## config.mk

```make
export PLATFORM = ihp-sg13g2
export DESIGN_NAME = lpddr_apb_regfile
export DESIGN_NICKNAME = d
export VERILOG_FILES = /design/src/rtl/lpddr_reg_pkg.sv /design/src/rtl/apb_wait_ctrl.sv /design/src/rtl/lpddr_apb_regfile.sv
export SDC_FILE = /design/constraint.sdc
export NUM_CORES = 1
export LEC_CHECK = 0
export BUFFER_PORTS_ARGS = -buffer_cell sg13g2_buf_2
export CORE_AREA = 22 22 537 540
export DETAILED_ROUTE_END_ITERATION = 8
export DIE_AREA = 0 0 559 562
export PLACE_DENSITY = 0.46
export SLEW_MARGIN = 15
export SYNTH_ARGS = -nofsm -noshare
export SYNTH_HDL_FRONTEND = slang
export SYNTH_HIERARCHICAL = 1
export SYNTH_SLANG_ARGS = --single-unit
```

## constraint.sdc

```tcl
create_clock -name pclk -period 2.45 [get_ports pclk]
set_input_delay 0.735 -clock pclk [delete_from_list [all_inputs] [get_ports pclk]]
set_output_delay 0.735 -clock pclk [all_outputs]
set_load 0.01 [all_outputs]
```

## src/rtl/lpddr_reg_pkg.sv

```systemverilog
// Shared definitions for the LPDDR controller APB configuration register bank.
// Holds default geometry, the register access modes and the byte-strobe mask helper.
package lpddr_reg_pkg;

   localparam int unsigned DEF_ADDR_WIDTH = 12;
   localparam int unsigned DEF_DATA_WIDTH = 32;
   localparam int unsigned DEF_NUM_REGS   = 16;

   // Widest data bus the strobe helper supports; callers size-cast the result down.
   localparam int unsigned MAX_DATA_WIDTH = 128;
   localparam int unsigned MAX_STRB_WIDTH = MAX_DATA_WIDTH / 8;

   typedef enum logic [1:0] {
      RW,
      RO,
      W1C
   } reg_mode_e;

   function automatic logic [MAX_DATA_WIDTH-1:0] strb_to_mask(
      input logic [MAX_STRB_WIDTH-1:0] strb
   );
      logic [MAX_DATA_WIDTH-1:0] mask;
      mask = '0;
      for (int b = 0; b < MAX_STRB_WIDTH; b++) begin
         mask[b*8 +: 8] = {8{strb[b]}};
      end
      return mask;
   endfunction

endpackage

```

## src/rtl/apb_wait_ctrl.sv

```systemverilog
// APB access-phase wait-state counter and pready generation.
// The access phase lasts exactly WAIT_STATES+1 cycles; the counter clears on completion.
module apb_wait_ctrl #(
   parameter int unsigned WAIT_STATES = 0
) (
   input  logic pclk,
   input  logic presetn,
   input  logic psel,
   input  logic penable,
   output logic pready
);

   localparam logic [3:0] WaitCnt = 4'(WAIT_STATES);

   logic [3:0] cnt_q, cnt_d;

   assign pready = psel & penable & (cnt_q == WaitCnt);

   always_comb begin
      cnt_d = cnt_q;
      if (!psel || pready) begin
         cnt_d = '0;
      end else if (penable) begin
         cnt_d = cnt_q + 4'd1;
      end
   end

   always_ff @(posedge pclk) begin
      if (!presetn) begin
         cnt_q <= '0;
      end else begin
         cnt_q <= cnt_d;
      end
   end

endmodule

```

## src/rtl/lpddr_apb_regfile.sv

```systemverilog
// Parametrised APB4 configuration register bank with byte strobes, wait states,
// decode/access errors on pslverr, and per-register RW / RO / W1C behaviour.
module lpddr_apb_regfile
   import lpddr_reg_pkg::*;
#(
   parameter int unsigned                    ADDR_WIDTH  = DEF_ADDR_WIDTH,
   parameter int unsigned                    DATA_WIDTH  = DEF_DATA_WIDTH,
   parameter int unsigned                    NUM_REGS    = DEF_NUM_REGS,
   parameter int unsigned                    WAIT_STATES = 0,
   parameter logic [NUM_REGS-1:0]            RO_MASK     = '0,
   parameter logic [NUM_REGS-1:0]            W1C_MASK    = '0,
   parameter logic [NUM_REGS*DATA_WIDTH-1:0] RESET_VAL   = '0
) (
   input  logic                           pclk,
   input  logic                           presetn,
   input  logic [ADDR_WIDTH-1:0]          paddr,
   input  logic [DATA_WIDTH-1:0]          pwdata,
   input  logic [DATA_WIDTH/8-1:0]        pstrb,
   input  logic                           pwrite,
   input  logic                           psel,
   input  logic                           penable,
   output logic                           pready,
   output logic [DATA_WIDTH-1:0]          prdata,
   output logic                           pslverr,
   input  logic [NUM_REGS*DATA_WIDTH-1:0] hw_rdata,
   input  logic [NUM_REGS*DATA_WIDTH-1:0] hw_set,
   output logic [NUM_REGS*DATA_WIDTH-1:0] reg_q,
   output logic [NUM_REGS-1:0]            wr_pulse
);

   localparam int unsigned IdxW = ADDR_WIDTH - 2;

   logic [IdxW-1:0]                     idx;
   logic [NUM_REGS-1:0]                 sel;
   logic                                err;
   logic                                wr_ok;
   logic                                rd_ok;
   logic [DATA_WIDTH-1:0]               wmask;
   logic [MAX_STRB_WIDTH-1:0]           strb_ext;
   logic [NUM_REGS:0][DATA_WIDTH-1:0]   rd_acc;
   logic [NUM_REGS-1:0]                 wr_pulse_d;

   apb_wait_ctrl #(
      .WAIT_STATES(WAIT_STATES)
   ) u_wait (
      .pclk   (pclk),
      .presetn(presetn),
      .psel   (psel),
      .penable(penable),
      .pready (pready)
   );

   assign idx      = paddr[ADDR_WIDTH-1:2];
   assign strb_ext = MAX_STRB_WIDTH'(pstrb);
   assign wmask    = DATA_WIDTH'(strb_to_mask(strb_ext));

   // An index past NUM_REGS selects nothing, which doubles as the range check.
   assign err     = (paddr[1:0] != 2'b00) | ~(|sel) | (pwrite & |(sel & RO_MASK));
   assign pslverr = pready & err;
   assign wr_ok   = pready & pwrite & ~err;
   assign rd_ok   = pready & ~pwrite & ~err;

   assign rd_acc[0] = '0;
   assign prdata    = rd_ok ? rd_acc[NUM_REGS] : '0;

   for (genvar g = 0; g < NUM_REGS; g++) begin : g_reg
      localparam reg_mode_e Mode = RO_MASK[g] ? RO : (W1C_MASK[g] ? W1C : RW);
      localparam logic [DATA_WIDTH-1:0] RstVal =
         (Mode == RO) ? '0 : RESET_VAL[g*DATA_WIDTH +: DATA_WIDTH];

      logic [DATA_WIDTH-1:0] val_q, val_d, rd_val;

      assign sel[g] = (idx == IdxW'(g));

      always_comb begin
         val_d = val_q;
         if (Mode == RW) begin
            if (wr_ok && sel[g]) begin
               val_d = (val_q & ~wmask) | (pwdata & wmask);
            end
         end else if (Mode == W1C) begin
            if (wr_ok && sel[g]) begin
               val_d = val_q & ~(pwdata & wmask);
            end
            // Applied after the clear so a simultaneous hardware set wins.
            val_d = val_d | hw_set[g*DATA_WIDTH +: DATA_WIDTH];
         end else begin
            val_d = '0;
         end
      end

      always_ff @(posedge pclk) begin
         if (!presetn) begin
            val_q <= RstVal;
         end else begin
            val_q <= val_d;
         end
      end

      assign rd_val      = (Mode == RO) ? hw_rdata[g*DATA_WIDTH +: DATA_WIDTH] : val_q;
      assign rd_acc[g+1] = rd_acc[g] | (sel[g] ? rd_val : '0);
      assign reg_q[g*DATA_WIDTH +: DATA_WIDTH] = val_q;
   end

   assign wr_pulse_d = wr_ok ? sel : '0;

   always_ff @(posedge pclk) begin
      if (!presetn) begin
         wr_pulse <= '0;
      end else begin
         wr_pulse <= wr_pulse_d;
      end
   end

endmodule

```

# [Word-level counts from Yosys, hierarchy flattened]
# Index checks and enable logic that the tools add are counted.
[classes] n_bitwise=61 n_mux=17 n_reduce_logical=24 addsub=1 eq_ne=15
[ops] operator="$or 32x32->32" n=31
[ops] operator="$and 32x32->32" n=17
[ops] operator="$mux 32" n=17
[ops] operator="$eq 10x4->1 const B" n=8
[ops] operator="$eq 10x3->1 const B" n=4
[ops] operator="$not 32->32" n=1
[ops] operator="$eq 10x2->1 const B" n=2
[ops] operator="$logic_and 1x1->1" n=16
[ops] operator="$reduce_or 16->1" n=1
[ops] operator="$eq 10x1->1 const B" n=1
[ops] operator="$logic_not 10->1" n=1
[ops] operator="$and 1x1->1" n=7
[ops] operator="$add 4x1->4 const B" n=1
[ops] operator="$logic_not 4->1" n=1
[ops] operator="$not 1->1" n=4
[ops] operator="$reduce_and 2->1" n=1
[ops] operator="$reduce_bool 2->1" n=1
[ops] operator="$reduce_or 2->1" n=1
[ops] operator="$logic_not 1->1" n=1
[ops] operator="$logic_or 1x1->1" n=1
[ops] operator="$or 1x1->1" n=1
[totals] output_inout_bits=562 in_bits=1077 regBits=532 wordCells=136

# [Depth between registers and ports, before layout]
# Gate-level depths: netlist (run 1).
[depth] ltp_word=18 mapped_depth=12 ltp_nobuf=8

# [Modules after synthesis]
# The synthesis (run 1) kept the hierarchy.
[by_module_without_submodules] module="lpddr_apb_regfile" cells_per_inst=2586 n_inst=1 seq_area_each_um2=25866.1 area_per_inst_um2=51592.2
[by_module_without_submodules] module="apb_wait_ctrl" cells_per_inst=20 n_inst=1 seq_area_each_um2=196.0 area_per_inst_um2=370.1

# [Worst setup path after synthesis (run 1)]
# Ideal clock, no wire load.
[synth_timing] path_type="in2out" startpoint="input port paddr[3]" endpoint="output port prdata[21]" arrival_ns=1.664 path_stages=6 slack_ns=0.051 cell_sequence="buf_8 -> buf_2 -> buf_2 -> mux4_1 -> a221oi_1 -> a21oi_1"
[synth_between] elab_chain_len=18 elab_cells_between_ends=53 classes_between="eq/ne (15); mux (17); bitwise (19); reduce/logical (2)"
[synth_rtl] element="start, declared" line_no="lpddr_apb_regfile.sv:16" source="input logic [ADDR_WIDTH-1:0] paddr,"
[synth_rtl] element="$eq 10x1->1 / $logic_not 10->1 (equally long branches)" line_no="lpddr_apb_regfile.sv:73" source="assign sel[g] = (idx == IdxW'(g));"
[synth_rtl] element="$mux 32" line_no="lpddr_apb_regfile.sv:101" source="assign rd_acc[g+1] = rd_acc[g] | (sel[g] ? rd_val : '0);"
[synth_rtl] element="$or 32x32->32 (15 in series)" line_no="lpddr_apb_regfile.sv:101"
[synth_rtl] element="$mux 32 *" line_no="lpddr_apb_regfile.sv:64" source="assign prdata = rd_ok ? rd_acc[NUM_REGS] : '0;"
[synth_rtl] element="end, declared" line_no="lpddr_apb_regfile.sv:23" source="output logic [DATA_WIDTH-1:0] prdata,"
# Mark *: on every way between the ends. The rest lies on a longest branch, timed or not.

# [Final worst setup path (run 1)]
[layout_timing] startpoint="input port paddr[9]" endpoint="output port prdata[24]"
# The elaborated chain is that of the path after synthesis.

==> results of run 1 <==
[kinds of logic after synthesis]
kind of cell | Yosys count | share of synthesized area, %
compound gates | 247 | 4.954
xor+xnor | 4 | 0.1117
buf+inv | 312 | 6.634
flops | 532 | 50.16
mux | 620 | 22.53
other cells | 2 | 0.02793
simple gates | 889 | 15.58
[area by class of cell]
type                       count  area share, %
sequential                   532          36.13
tie                          532          5.352
antenna                        1       0.007546
clock buffer                  97          6.099
clock inverter                 1        0.01509
inverter                      12        0.09055
timing repair buffer        1274          20.57
multi-input combinational   1760          31.74
[per-stage QoR]
step	power (W)	utilization, %
2_1_floorplan	0.01226	-
3_3_place_gp	0.01265	24.82
3_5_place_dp	0.01265	24.82
4_1_cts	0.02141	27.08
5_1_grt	0.02187	27.27
6_report	0.02144	27.27
[layer usage]
layer / up-vias / wire (um) / global-route usage (%)
Metal1: 12080 / - / -
Metal2: 11930 / 97720 / 18.02
Metal3: 635 / 123900 / 18.07
Metal4: 42 / 5828 / 0.2529
Metal5: - / 831 / 0.04929
[registers in the layout, indices dropped and copies added, names as in the netlist]
name          cells
g.rd_val        512
wr_pulse         16
u_wait/cnt_q      4
[cells in the mapped netlist, drive strengths merged (11+ instances only)]
| library cell | count |
|---|---|
| mux2 | 597 |
| and2 | 546 |
| dfrbpq | 532 |
| buf | 300 |
| nor2 | 126 |
| a22oi | 102 |
| a21oi | 76 |
| nand2 | 59 |
| nor3 | 43 |
| o21ai | 41 |
| nand3 | 39 |
| a221oi | 28 |
| mux4 | 23 |
| nor2b | 22 |
| nor4 | 18 |
| inv | 12 |
| nand4 | 12 |
| nand2b | 11 |
[repair_timing]
item	4_1_cts	5_1_grt
gates cloned	0	0
setup buffers	37	9
endpoints found under the hold margin	0	0
endpoints found under the setup margin	33	33
resized for setup	173	56
pin swaps	60	43
hold buffers	0	0
[power breakdown]
part | internal [W] | switching, W
clock | 0.00575 | 0.00306
sequential | 0.0118 | 0.000000734
combinational | 0.000296 | 0.000557
total | 0.0178 | 0.00361
[worst min path at each step]
stage               slack [ns]  depth (start not counted)                          endpoint
finish                    0.36                          2      u_wait/cnt_q[0]$_SDFFE_PP0P_
global route              0.36                          3  g_reg[9].rd_val[12]$_SDFFE_PN0P_
CTS                       0.37                          2      u_wait/cnt_q[2]$_SDFFE_PP0P_
detailed placement        0.36                          2      u_wait/cnt_q[2]$_SDFFE_PP0P_
global placement          0.34                          2      u_wait/cnt_q[3]$_SDFFE_PP0P_
floorplan                 0.32                          2      u_wait/cnt_q[0]$_SDFFE_PP0P_
[critical path, cell delays in order]
cell	delay, ns
buf_16	0.06
nor4_2	0.19
buf_8	0.16
buf_8	0.09
nand2_2	0.08
buf_8	0.11
nor2_2	0.09
buf_8	0.11
and2_1	0.09
a221oi_1	0.06
a21oi_1	0.09
buf_2	0.14
buf_8	0.10
==> summary.md, run 1 <==
| Metric | Value |
|---|---|
| Status | finished, violations left |
| Violated checks | max-fanout violations, negative setup slack |
| Critical Path Fanout Max | 7 |
| Slew Limit Fails | 0 |
| Worst Max-Slew Pin Slew | 0.3304 ns |
| Placed Instances | 4076 |
| Most frequent cells in the layout | 681 x buf_2, 596 x mux2_1, 537 x and2_1 |
| Site row count | 136 |
| Clk root buf | buf_16 |
| Worst clock skew | 0.02368 ns |
| Via count | 24680 |
| First-pass detailed-route iteration total | 5 |
| Fin crit share | 116.1% |
| Syn Area/Cell | 19.94 um^2 |
| Final setup vio count | 32 |
| Layout area overhead | 38.81% |
| Share of cells above drive strength 1 | 28.92% |
| DRT iter0 DRCs | 1493 |
| Final hold slack | 0.3604 ns |
| Top-level I/O count | 1639 |
| Pleak | 12490 nW |
| Final hold vios | 0 |
| Critical Path AT | 2.11 ns |
| CTS H-tree lvls | 4 |
| R2R Setup Slk | 0.36 ns |
| Core ar. | 264500 um^2 |
| Worst Setup SP | paddr[9] |
| Vias in the first global route | 25770 |
| PwrDens | 297.2 nW/um^2 |
| Clock latency on the worst-skew pair | 0.37 ns |
| Starting density of the core | 19.65% |
| Routed Antenna Nets | 0 |
| Rel. slew slack | 86.82% |
| Filler instances | 17930 |
| DR vias/cell | 5.864 |
| CTS tree | built |
| CP startpoint kind | input pin |
| Fmax | 351.7 MHz |
| Sequential share of the synthesized area | 50.16% |
| Overflow after GRT | 0 |
| Worst hold path type | reg2reg |
| Initial antenna violation count | 1 |
| Max clock buf depth | 3 |
| Drt drc | 0 |
| Synth cell types | 36 |
| RSZ-0062 raised after global routing | yes |
| CP Capture Type | output pin |
| Critical R2R Launch | u_wait/cnt_q[0]$_SDFFE_PP0P_ |
| Final std cells w/o fill | 4209 |
| Clock sinks | 532 |
| Finished Cell Area | 72140 um^2 |
| Commonest non-fill, non-tap cell in the layout | buf_2 |
| Die Y-Extent | 562 um |
| Drt wl/cell | 54.24 um |
| Buffers on Ports | 614 |
| Largest net degree at the start of global routing | 17 |
| Maximum vdd drop | 6.015 mV |
| Routability cong. | 0.6221 |
| Yosys Warn Count | 4 |
| Multi-input logic area | 22890 um^2 |
| Maxcap violations | 0 |
| Dpl ws | -0.5530 ns |
| CTS Buf Count | 84 |
| Sequential Area | 26060 um^2 |
| Total GRT Usage | 9.124% |
| Final wirelength | 228300 um |
| Top cells by area, synth | dfrbpq_1 50%, mux2_1 21%, and2_1 9.5%, a22oi_1 2.1%, buf_1 2.1% |
| Critical Path End | prdata[24] |
| Synth area leader | dfrbpq_1 |
| Register bit total from synthesis | 532 |
| RR Endpoint | g_reg[0].rd_val[4]$_SDFFE_PN0P_ |
| TAP cells | 0 |
| CP required | 1.71 ns |
| Max-fanout violation count | 1 |
| Detail Placement HPWL | 192500 um |
| Final setup TNS | -9.917 ns |
| Crit path kind | in2out |
| Clock-pin slew on the worst setup and hold paths | 0.02 ns |
| Cells after synthesis | 2606 |
| DP Area | 65670 um^2 |
| Period minus WS final | 2.843 ns |
| Worst Setup Slack, final | -0.3932 ns |
| Area of the die | 314200 um^2 |
| First-pass GRT wire length | 292700 um |
| Post-synth top area share | 50.16% |
| Synth Flop Type | dfrbpq_1 |
| Die X | 559 um |
| Reg2Reg Depth | 12 |
| Hold wc startpoint | u_wait/cnt_q[0]$_SDFFE_PP0P_ |
| Nets@finish | 5273 |
| Area of the mapped netlist | 51970 um^2 |
(Power assumes the default switching activity.)
==> run 2, diff against run 1 <==
--- a/config.mk
+++ b/config.mk
@@ -7,6 +7,7 @@
 export LEC_CHECK = 0
 export BUFFER_PORTS_ARGS = -buffer_cell sg13g2_buf_2
 export CORE_AREA = 22 22 537 540
+export CTS_BUF_LIST = sg13g2_buf_8
 export DETAILED_ROUTE_END_ITERATION = 8
 export DIE_AREA = 0 0 559 562
 export PLACE_DENSITY = 0.46
==> run 2 against run 1 <==
- core utilization fell by 0.82 points
- final cell count rose by 0.12%
- the run still ends with max-fanout violations, negative setup slack unresolved
- combinational power barely moved
- critical path depth did not move
- largest cell class unchanged
- highest routed layer unchanged
==> summary.md, run 2 (synthesized netlist as in run 1, its figures left out) <==
| Metric | Value |
|---|---|
| Most frequent cells in the layout | 682 x buf_2, 596 x mux2_1, 537 x and2_1 (was 681 x buf_2, 596 x mux2_1, 537 x and2_1) |
| Die X | 559 um (unchanged) |
| Routability cong. | 0.6221 (unchanged) |
| Initial antenna violation count | 1 (unchanged) |
| Comb power frac | 4.7% (was 4.0%) |
| Worst Setup SP | paddr[9] (unchanged) |
| Maximum vdd drop | 4.593 mV (was 6.015 mV) |
| First-pass detailed-route iteration total | 5 (unchanged) |
| Critical Path End | prdata[24] (unchanged) |
| R2R Setup Slk | 0.36 ns (about the same) |
| Drt wl/cell | 54.17 um (was 54.24 um) |
| DRT iter0 DRCs | 1441 (was 1493) |
| Placed Instances | 4076 (unchanged) |
| Switch share | 17.32% (was 16.85%) |
| Share of power burned in registers | 64.8% (was 54.9%) |
| Maxcap violations | 0 (unchanged) |
| RSZ-0062 raised after global routing | yes (unchanged) |
| Starting density of the core | 19.65% (unchanged) |
| Share of cells above drive strength 1 | 28.86% (was 28.92%) |
| Max clock buf depth | 3 (unchanged) |
| Pint | 0.01495 W (was 0.01781 W) |
| Dpl ws | -0.5530 ns (unchanged) |
| Period minus WS final | 2.833 ns (was 2.843 ns) |
| Final setup vio count | 32 (unchanged) |
| Critical path, cell by cell | buf_16, nor4_2, buf_8, buf_8, nand2_2, buf_8, nor2_2, buf_8, and2_1, a221oi_1, a21oi_1, buf_2, buf_8 (unchanged) |
| Layout area overhead | 34.64% (was 38.81%) |
| WP buf/inv | 7 (unchanged) |
| CTS tree | built (unchanged) |
| Via count | 24650 (was 24680) |
| Violated checks | max-fanout violations, negative setup slack (unchanged) |
| Top-level I/O count | 1639 (unchanged) |
| RR Endpoint | g_reg[8].rd_val[0]$_SDFFE_PN0P_ (was g_reg[0].rd_val[4]$_SDFFE_PN0P_) |
| Pleak | 12550 nW (was 12490 nW) |
| Worst Max-Slew Pin Slew | 0.3106 ns (was 0.3304 ns) |
| Crit path kind | in2out (unchanged) |
| Multi-input logic area | 22890 um^2 (about the same) |
| Clock network power share | 30.5% (was 41.1%) |
| CP startpoint kind | input pin (unchanged) |
| Metal3 Routed Length | 124200 um (was 123900 um) |
| Critical Path Fanout Max | 7 (unchanged) |
| Worst hold path type | reg2reg (unchanged) |
| Nets@finish | 5276 (was 5273) |
| Die Y-Extent | 562 um (unchanged) |
| DR vias/cell | 5.850 (was 5.864) |
| Largest net degree at the start of global routing | 17 (unchanged) |
| Overall power | 0.01810 W (was 0.02144 W) |
| Critical Path AT | 2.10 ns (was 2.11 ns) |
| Clk root buf | buf_8 (was buf_16) |
| ANT cells | 0 (was 1) |
| Crit-path leading delay family | buffers and inverters (unchanged) |
| Overflow after GRT | 0 (unchanged) |
| Max-fanout violation count | 1 (unchanged) |
| Rel. slew slack | 87.61% (was 86.82%) |
| Metal2 Routed Length | 97680 um (was 97720 um) |
| CTS H-tree lvls | 4 (unchanged) |
| Post-layout util | 26.45% (was 27.27%) |
| Slowest cell on crit path | nor4_2 (unchanged) |
| Fin crit share | 115.6% (was 116.1%) |
| TAP cells | 0 (unchanged) |
| Metal4 WL | 5995 um (was 5828 um) |
| Slew Limit Fails | 0 (unchanged) |
| CP required | 1.71 ns (about the same) |
| Vias in the first global route | 25700 (was 25770) |
| Status | finished, violations left (unchanged) |
| Reg2Reg Depth | 11 (was 12) |
| Filler instances | 18120 (was 17930) |
| Final std cells w/o fill | 4214 (was 4209) |
| Psw | 0.003135 W (was 0.003612 W) |
| Max reg flops | 512 (unchanged) |
| Site row count | 136 (unchanged) |
| Worst Setup Slack, final | -0.3831 ns (was -0.3932 ns) |
| CTS Buf Count | 85 (was 84) |
| Most frequent CP cell | buf_8 (unchanged) |
| Clock-pin slew on the worst setup and hold paths | 0.03 ns (was 0.02 ns) |
| Clock latency on the worst-skew pair | 0.42 ns (was 0.37 ns) |
| Critical path depth | 13 (unchanged) |
| PwrDens | 258.7 nW/um^2 (was 297.2 nW/um^2) |
| Area of the die | 314200 um^2 (unchanged) |
| Detail Placement HPWL | 192500 um (unchanged) |
| Buffers on Ports | 614 (unchanged) |
| Final hold vios | 0 (unchanged) |
| Total GRT Usage | 9.131% (was 9.124%) |
| Commonest non-fill, non-tap cell in the layout | buf_2 (unchanged) |
| Fmax | 353.0 MHz (was 351.7 MHz) |
| Core ar. | 264500 um^2 (unchanged) |
| First-pass GRT wire length | 292700 um (about the same) |
| Worst clock skew | 0.01646 ns (was 0.02368 ns) |
| CP Capture Type | output pin (unchanged) |
| Slowest cell delay on critical path | 0.19 ns (about the same) |
| Routed Antenna Nets | 0 (unchanged) |
| Final wirelength | 228300 um (about the same) |
| Clock sinks | 532 (unchanged) |
| Drt drc | 0 (unchanged) |
| Critical R2R Launch | u_wait/cnt_q[0]$_SDFFE_PP0P_ (unchanged) |
| Sequential Area | 26060 um^2 (unchanged) |
| Final hold slack | 0.3627 ns (was 0.3604 ns) |
[run 2: cell count changes in the layout (fill, tap and decap cells not counted), sizes merged]
cell / delta
antennanp: -1
buf: +2
inv: +4
[run 2: metrics by stage]
stage               cell area (um^2)  TNS, ns
CTS                            69560   -10.24
floorplan                      55810        0
global route                   69970   -12.05
finish                         69970   -9.916
detailed placement             65670   -82.71
global placement               65670   -78.96
[run 2: metal layers]
layer   global-route usage, %  part of all wire, %  vias up
Metal1                      -                    -    12090
Metal4                 0.2256                  2.6       40
Metal3                  18.11                   54      640
Metal2                  18.08                   43    11880
Metal5                0.01072                 0.19        -
[run 2: final cells by class]
type	instances	area share, %
clock buffers	97	3.270
clock inverters	5	0.05446
inverters	12	0.09336
multi-input cells	1760	32.71
flip-flops and latches	532	37.25
tie cells	532	5.518
repair buffers	1276	21.11
[run 2: how the worst min path moves through the flow]
stage                                 startpoint                                to  slack [ns]  cells past startpoint
finish              u_wait/cnt_q[0]$_SDFFE_PP0P_      u_wait/cnt_q[0]$_SDFFE_PP0P_        0.36                      2
global route                          pwdata[12]  g_reg[9].rd_val[12]$_SDFFE_PN0P_        0.36                      3
CTS                 u_wait/cnt_q[2]$_SDFFE_PP0P_      u_wait/cnt_q[2]$_SDFFE_PP0P_        0.37                      2
detailed placement  u_wait/cnt_q[2]$_SDFFE_PP0P_      u_wait/cnt_q[2]$_SDFFE_PP0P_        0.36                      2
global placement    u_wait/cnt_q[3]$_SDFFE_PP0P_      u_wait/cnt_q[3]$_SDFFE_PP0P_        0.34                      2
floorplan           u_wait/cnt_q[0]$_SDFFE_PP0P_      u_wait/cnt_q[0]$_SDFFE_PP0P_        0.32                      2
[run 2: power by group through the flow]
stage / sequential, W / clock [W] / combinational [W]
final: 0.0117 / 0.00551 / 0.000850
after global routing: 0.0117 / 0.00586 / 0.000908
after CTS: 0.0117 / 0.00550 / 0.000816
after detailed placement: 0.0119 / 0 / 0.000787
after global placement: 0.0119 / 0 / 0.000787
after floorplan: 0.0119 / 0 / 0.000392
[run 2: worst reg2reg max path: cells and delay by family, from the launching register on]
family        cells  stage delay [ns]
simple gates      7             1.18
buf+inv           3             0.43
flops             1             0.21
mux               1             0.18
[run 2: timing repair]
| item | in CTS | in global routing |
|---|---|---|
| gates cloned | 0 | 0 |
| setup endpoints to repair | 33 | 33 |
| pin swaps | 62 | 39 |
| setup buffers | 37 | 12 |
| hold buffers | 0 | 0 |
| resized for setup | 172 | 50 |
==> run 3, diff against run 2 <==
--- a/config.mk
+++ b/config.mk
@@ -6,11 +6,12 @@
 export NUM_CORES = 1
 export LEC_CHECK = 0
 export BUFFER_PORTS_ARGS = -buffer_cell sg13g2_buf_2
-export CORE_AREA = 22 22 537 540
+export CORE_AREA = 22 22 531 534
 export CTS_BUF_LIST = sg13g2_buf_8
 export DETAILED_ROUTE_END_ITERATION = 8
-export DIE_AREA = 0 0 559 562
-export PLACE_DENSITY = 0.46
+export DIE_AREA = 0 0 553 556
+export PLACE_DENSITY = 0.47
+export RECOVER_POWER = 50
 export SLEW_MARGIN = 15
 export SYNTH_ARGS = -nofsm -noshare
 export SYNTH_HDL_FRONTEND = slang
==> run 3 against run 2 <==
- the run still ends with max-fanout violations, negative setup slack unresolved
- setup slack lost 0.10 ns
- critical path depth shrank 2
- hold slack lost 0.0060 ns
- combinational power grew 2%
- largest power group unchanged
- die area shrank 2.1%
- highest routed layer unchanged
- final cell count grew 0.83%
==> summary.md, run 3 (synthesized netlist as in run 1, its figures left out) <==
| Metric | Value |
|---|---|
| Site row count | 135 (was 136) |
| Drt drc | 0 (unchanged) |
| Routed Antenna Nets | 0 (unchanged) |
| R2R Setup Slk | 0.21 ns (was 0.36 ns) |
| Share of cells above drive strength 1 | 16.65% (was 28.86%) |
| Starting density of the core | 20.01% (was 19.65%) |
| Hold Path End | u_wait/cnt_q[3]$_SDFFE_PP0P_ (was u_wait/cnt_q[0]$_SDFFE_PP0P_) |
| Overflow after GRT | 0 (unchanged) |
| Critical Path AT | 2.20 ns (was 2.10 ns) |
| Metal3 Routed Length | 125200 um (was 124200 um) |
| Top-level I/O count | 1639 (unchanged) |
| Metal2 Routed Length | 95450 um (was 97680 um) |
| Fin crit share | 119.8% (was 115.6%) |
| Area of the die | 307500 um^2 (was 314200 um^2) |
| Worst Max-Slew Pin Slew | 0.5520 ns (was 0.3106 ns) |
| Buffers on Ports | 614 (unchanged) |
| Slowest cell on crit path | o21ai_1 (was nor4_2) |
| Rel. slew slack | 77.99% (was 87.61%) |
| Slew Limit Fails | 0 (unchanged) |
| CTS tree | built (unchanged) |
| Worst clock skew | 0.03496 ns (was 0.01646 ns) |
| CP Capture Type | output pin (unchanged) |
| Dpl ws | -0.6996 ns (was -0.5530 ns) |
| WP buf/inv | 6 (was 7) |
| Most frequent cells in the layout | 870 x buf_1, 594 x mux2_1, 538 x and2_1 (was 682 x buf_2, 596 x mux2_1, 537 x and2_1) |
| TAP cells | 0 (unchanged) |
| Die X | 553 um (was 559 um) |
| RR Endpoint | g_reg[8].rd_val[0]$_SDFFE_PN0P_ (unchanged) |
| Final setup vio count | 32 (unchanged) |
| Initial antenna violation count | 3 (was 1) |
| Critical Path Fanout Max | 8 (was 7) |
| Final hold vios | 0 (unchanged) |
| Worst Setup Slack, final | -0.4842 ns (was -0.3831 ns) |
| Status | finished, violations left (unchanged) |
| Max clock buf depth | 3 (unchanged) |
| Nets@finish | 5309 (was 5276) |
| Top layer in use | Metal5 (unchanged) |
| Worst hold path type | reg2reg (unchanged) |
| Period minus WS final | 2.934 ns (was 2.833 ns) |
| Fmax | 340.8 MHz (was 353.0 MHz) |
| Critical path depth | 11 (was 13) |
| Core ar. | 259600 um^2 (was 264500 um^2) |
| Maximum vdd drop | 4.158 mV (was 4.593 mV) |
| Metal4 WL | 5661 um (was 5995 um) |
| PwrDens | 261.2 nW/um^2 (was 258.7 nW/um^2) |
| Largest net degree at the start of global routing | 17 (unchanged) |
| DRT iter0 DRCs | 1475 (was 1441) |
| Die Y-Extent | 556 um (was 562 um) |
| Final std cells w/o fill | 4249 (was 4214) |
| Placed Instances | 4088 (was 4076) |
| Routability cong. | 0.6266 (was 0.6221) |
| Clock-pin slew on the worst setup and hold paths | 0.03 ns (about the same) |
| CTS Buf Count | 85 (unchanged) |
| Layout area overhead | 33.50% (was 34.64%) |
| Post-layout util | 26.72% (was 26.45%) |
| Filler instances | 17860 (was 18120) |
| CTS H-tree lvls | 4 (unchanged) |
| First-pass GRT wire length | 292100 um (was 292700 um) |
| Drt wl/cell | 53.59 um (was 54.17 um) |
| Violated checks | max-fanout violations, negative setup slack (unchanged) |
| First-pass detailed-route iteration total | 5 (unchanged) |
| DR vias/cell | 5.851 (was 5.850) |
| CP required | 1.71 ns (about the same) |
| Maxcap violations | 0 (unchanged) |
| Clock sinks | 532 (unchanged) |
| Pleak | 12230 nW (was 12550 nW) |
| Total GRT Usage | 9.333% (was 9.131%) |
| Reg2Reg Depth | 12 (was 11) |
| Vias in the first global route | 25700 (about the same) |
| Commonest non-fill, non-tap cell in the layout | buf_1 (was buf_2) |
| Final wirelength | 227700 um (was 228300 um) |
| Max-fanout violation count | 1 (unchanged) |
| CP startpoint kind | input pin (unchanged) |
| Max reg flops | 512 (unchanged) |
| Slowest cell delay on critical path | 0.34 ns (was 0.19 ns) |
| Clock latency on the worst-skew pair | 0.44 ns (was 0.42 ns) |
| Crit path kind | in2out (unchanged) |
| RSZ-0062 raised after global routing | yes (unchanged) |
| Hold Path Stages | 2 (unchanged) |
| Crit-path leading delay family | buffers and inverters (unchanged) |
| Critical path, cell by cell | buf_16, nor4_2, buf_8, buf_16, nand3_1, buf_4, o21ai_1, nor3_1, a21oi_1, buf_2, buf_8 (was buf_16, nor4_2, buf_8, buf_8, nand2_2, buf_8, nor2_2, buf_8, and2_1, a221oi_1, a21oi_1, buf_2, buf_8) |
| Via count | 24860 (was 24650) |
| Clk root buf | buf_8 (unchanged) |
| Critical R2R Launch | u_wait/cnt_q[1]$_SDFFE_PP0P_ (was u_wait/cnt_q[0]$_SDFFE_PP0P_) |
| Detail Placement HPWL | 191800 um (was 192500 um) |
| Hold wc startpoint | u_wait/cnt_q[3]$_SDFFE_PP0P_ (was u_wait/cnt_q[0]$_SDFFE_PP0P_) |
==> run 3: changes by cell type in the layout (fill, tap and decap cells not counted), moves of 4 or more <==
cell / before / now
buf_8: 282 / 274
buf_1: 322 / 870
buf_4: 67 / 78
nor4_1: 11 / 7
nor4_2: 7 / 11
buf_2: 682 / 161
==> run 3: how the worst max path moves through the flow <==
stage	start	endpoint
floorplan	paddr[3]	prdata[21]
global placement	paddr[5]	prdata[27]
detailed placement	paddr[5]	prdata[27]
CTS	paddr[7]	prdata[1]
global route	paddr[8]	prdata[1]
finish	paddr[8]	prdata[1]
==> run 3: layout make-up <==
type	instances	area, um^2	area share (%)
diodes	2	10.89	0.01569
clock buffers	97	2288	3.298
clock inverters	5	39.92	0.05754
inverters	12	68.95	0.09938
multi-input cells	1760	22920	33.04
flip-flops and latches	532	26060	37.57
tie cells	532	3861	5.565
repair buffers	1309	14130	20.36
==> run 3: repair_timing <==
action / CTS / global route
setup buffers: 46 / 31
hold buffers: 0 / 0
pin swaps: 65 / 53
setup endpoints to repair: 32 / 32
resized for setup: 163 / 59
==> run 3: per-stage QoR <==
step | total power [W] | cell area, um^2 | hold slack (ns) | TNS (ns)
global placement | 0.01265 | 65770 | 0.3488 | -66.70
floorplan | 0.01226 | 55810 | 0.3199 | 0
CTS | 0.01805 | 69750 | 0.3589 | -10.66
detailed placement | 0.01265 | 65770 | 0.3451 | -73.77
global route | 0.01847 | 69370 | 0.3891 | -13.92
finish | 0.01812 | 69380 | 0.3567 | -10.30
==> run 3: metal layers <==
layer / GRT usage (%) / vias to the layer above
Metal5: 0.2043 / -
Metal3: 18.64 / 728
Metal1: - / 12160
Metal4: 0.1473 / 46
Metal2: 18.16 / 11930
==> run 3: power by group <==
| part | internal (W) | total (W) | switching, W |
|---|---|---|---|
| sequential | 0.0117 | 0.0117 | 0.000000744 |
| combinational | 0.000308 | 0.000869 | 0.000561 |
| clock | 0.00292 | 0.00551 | 0.00258 |
==> run 3: worst register-to-register path: stages, from the launching register on <==
cell and delay, ns:
dfrbpq_1 0.21, nand2b_1 0.11, nor4_2 0.16, buf_1 0.17, buf_1 0.21, and2_1 0.18
and3_1 0.17, buf_8 0.10, nand2_1 0.10, nor2_1 0.22, buf_1 0.22, mux2_1 0.20
and2_1 0.07
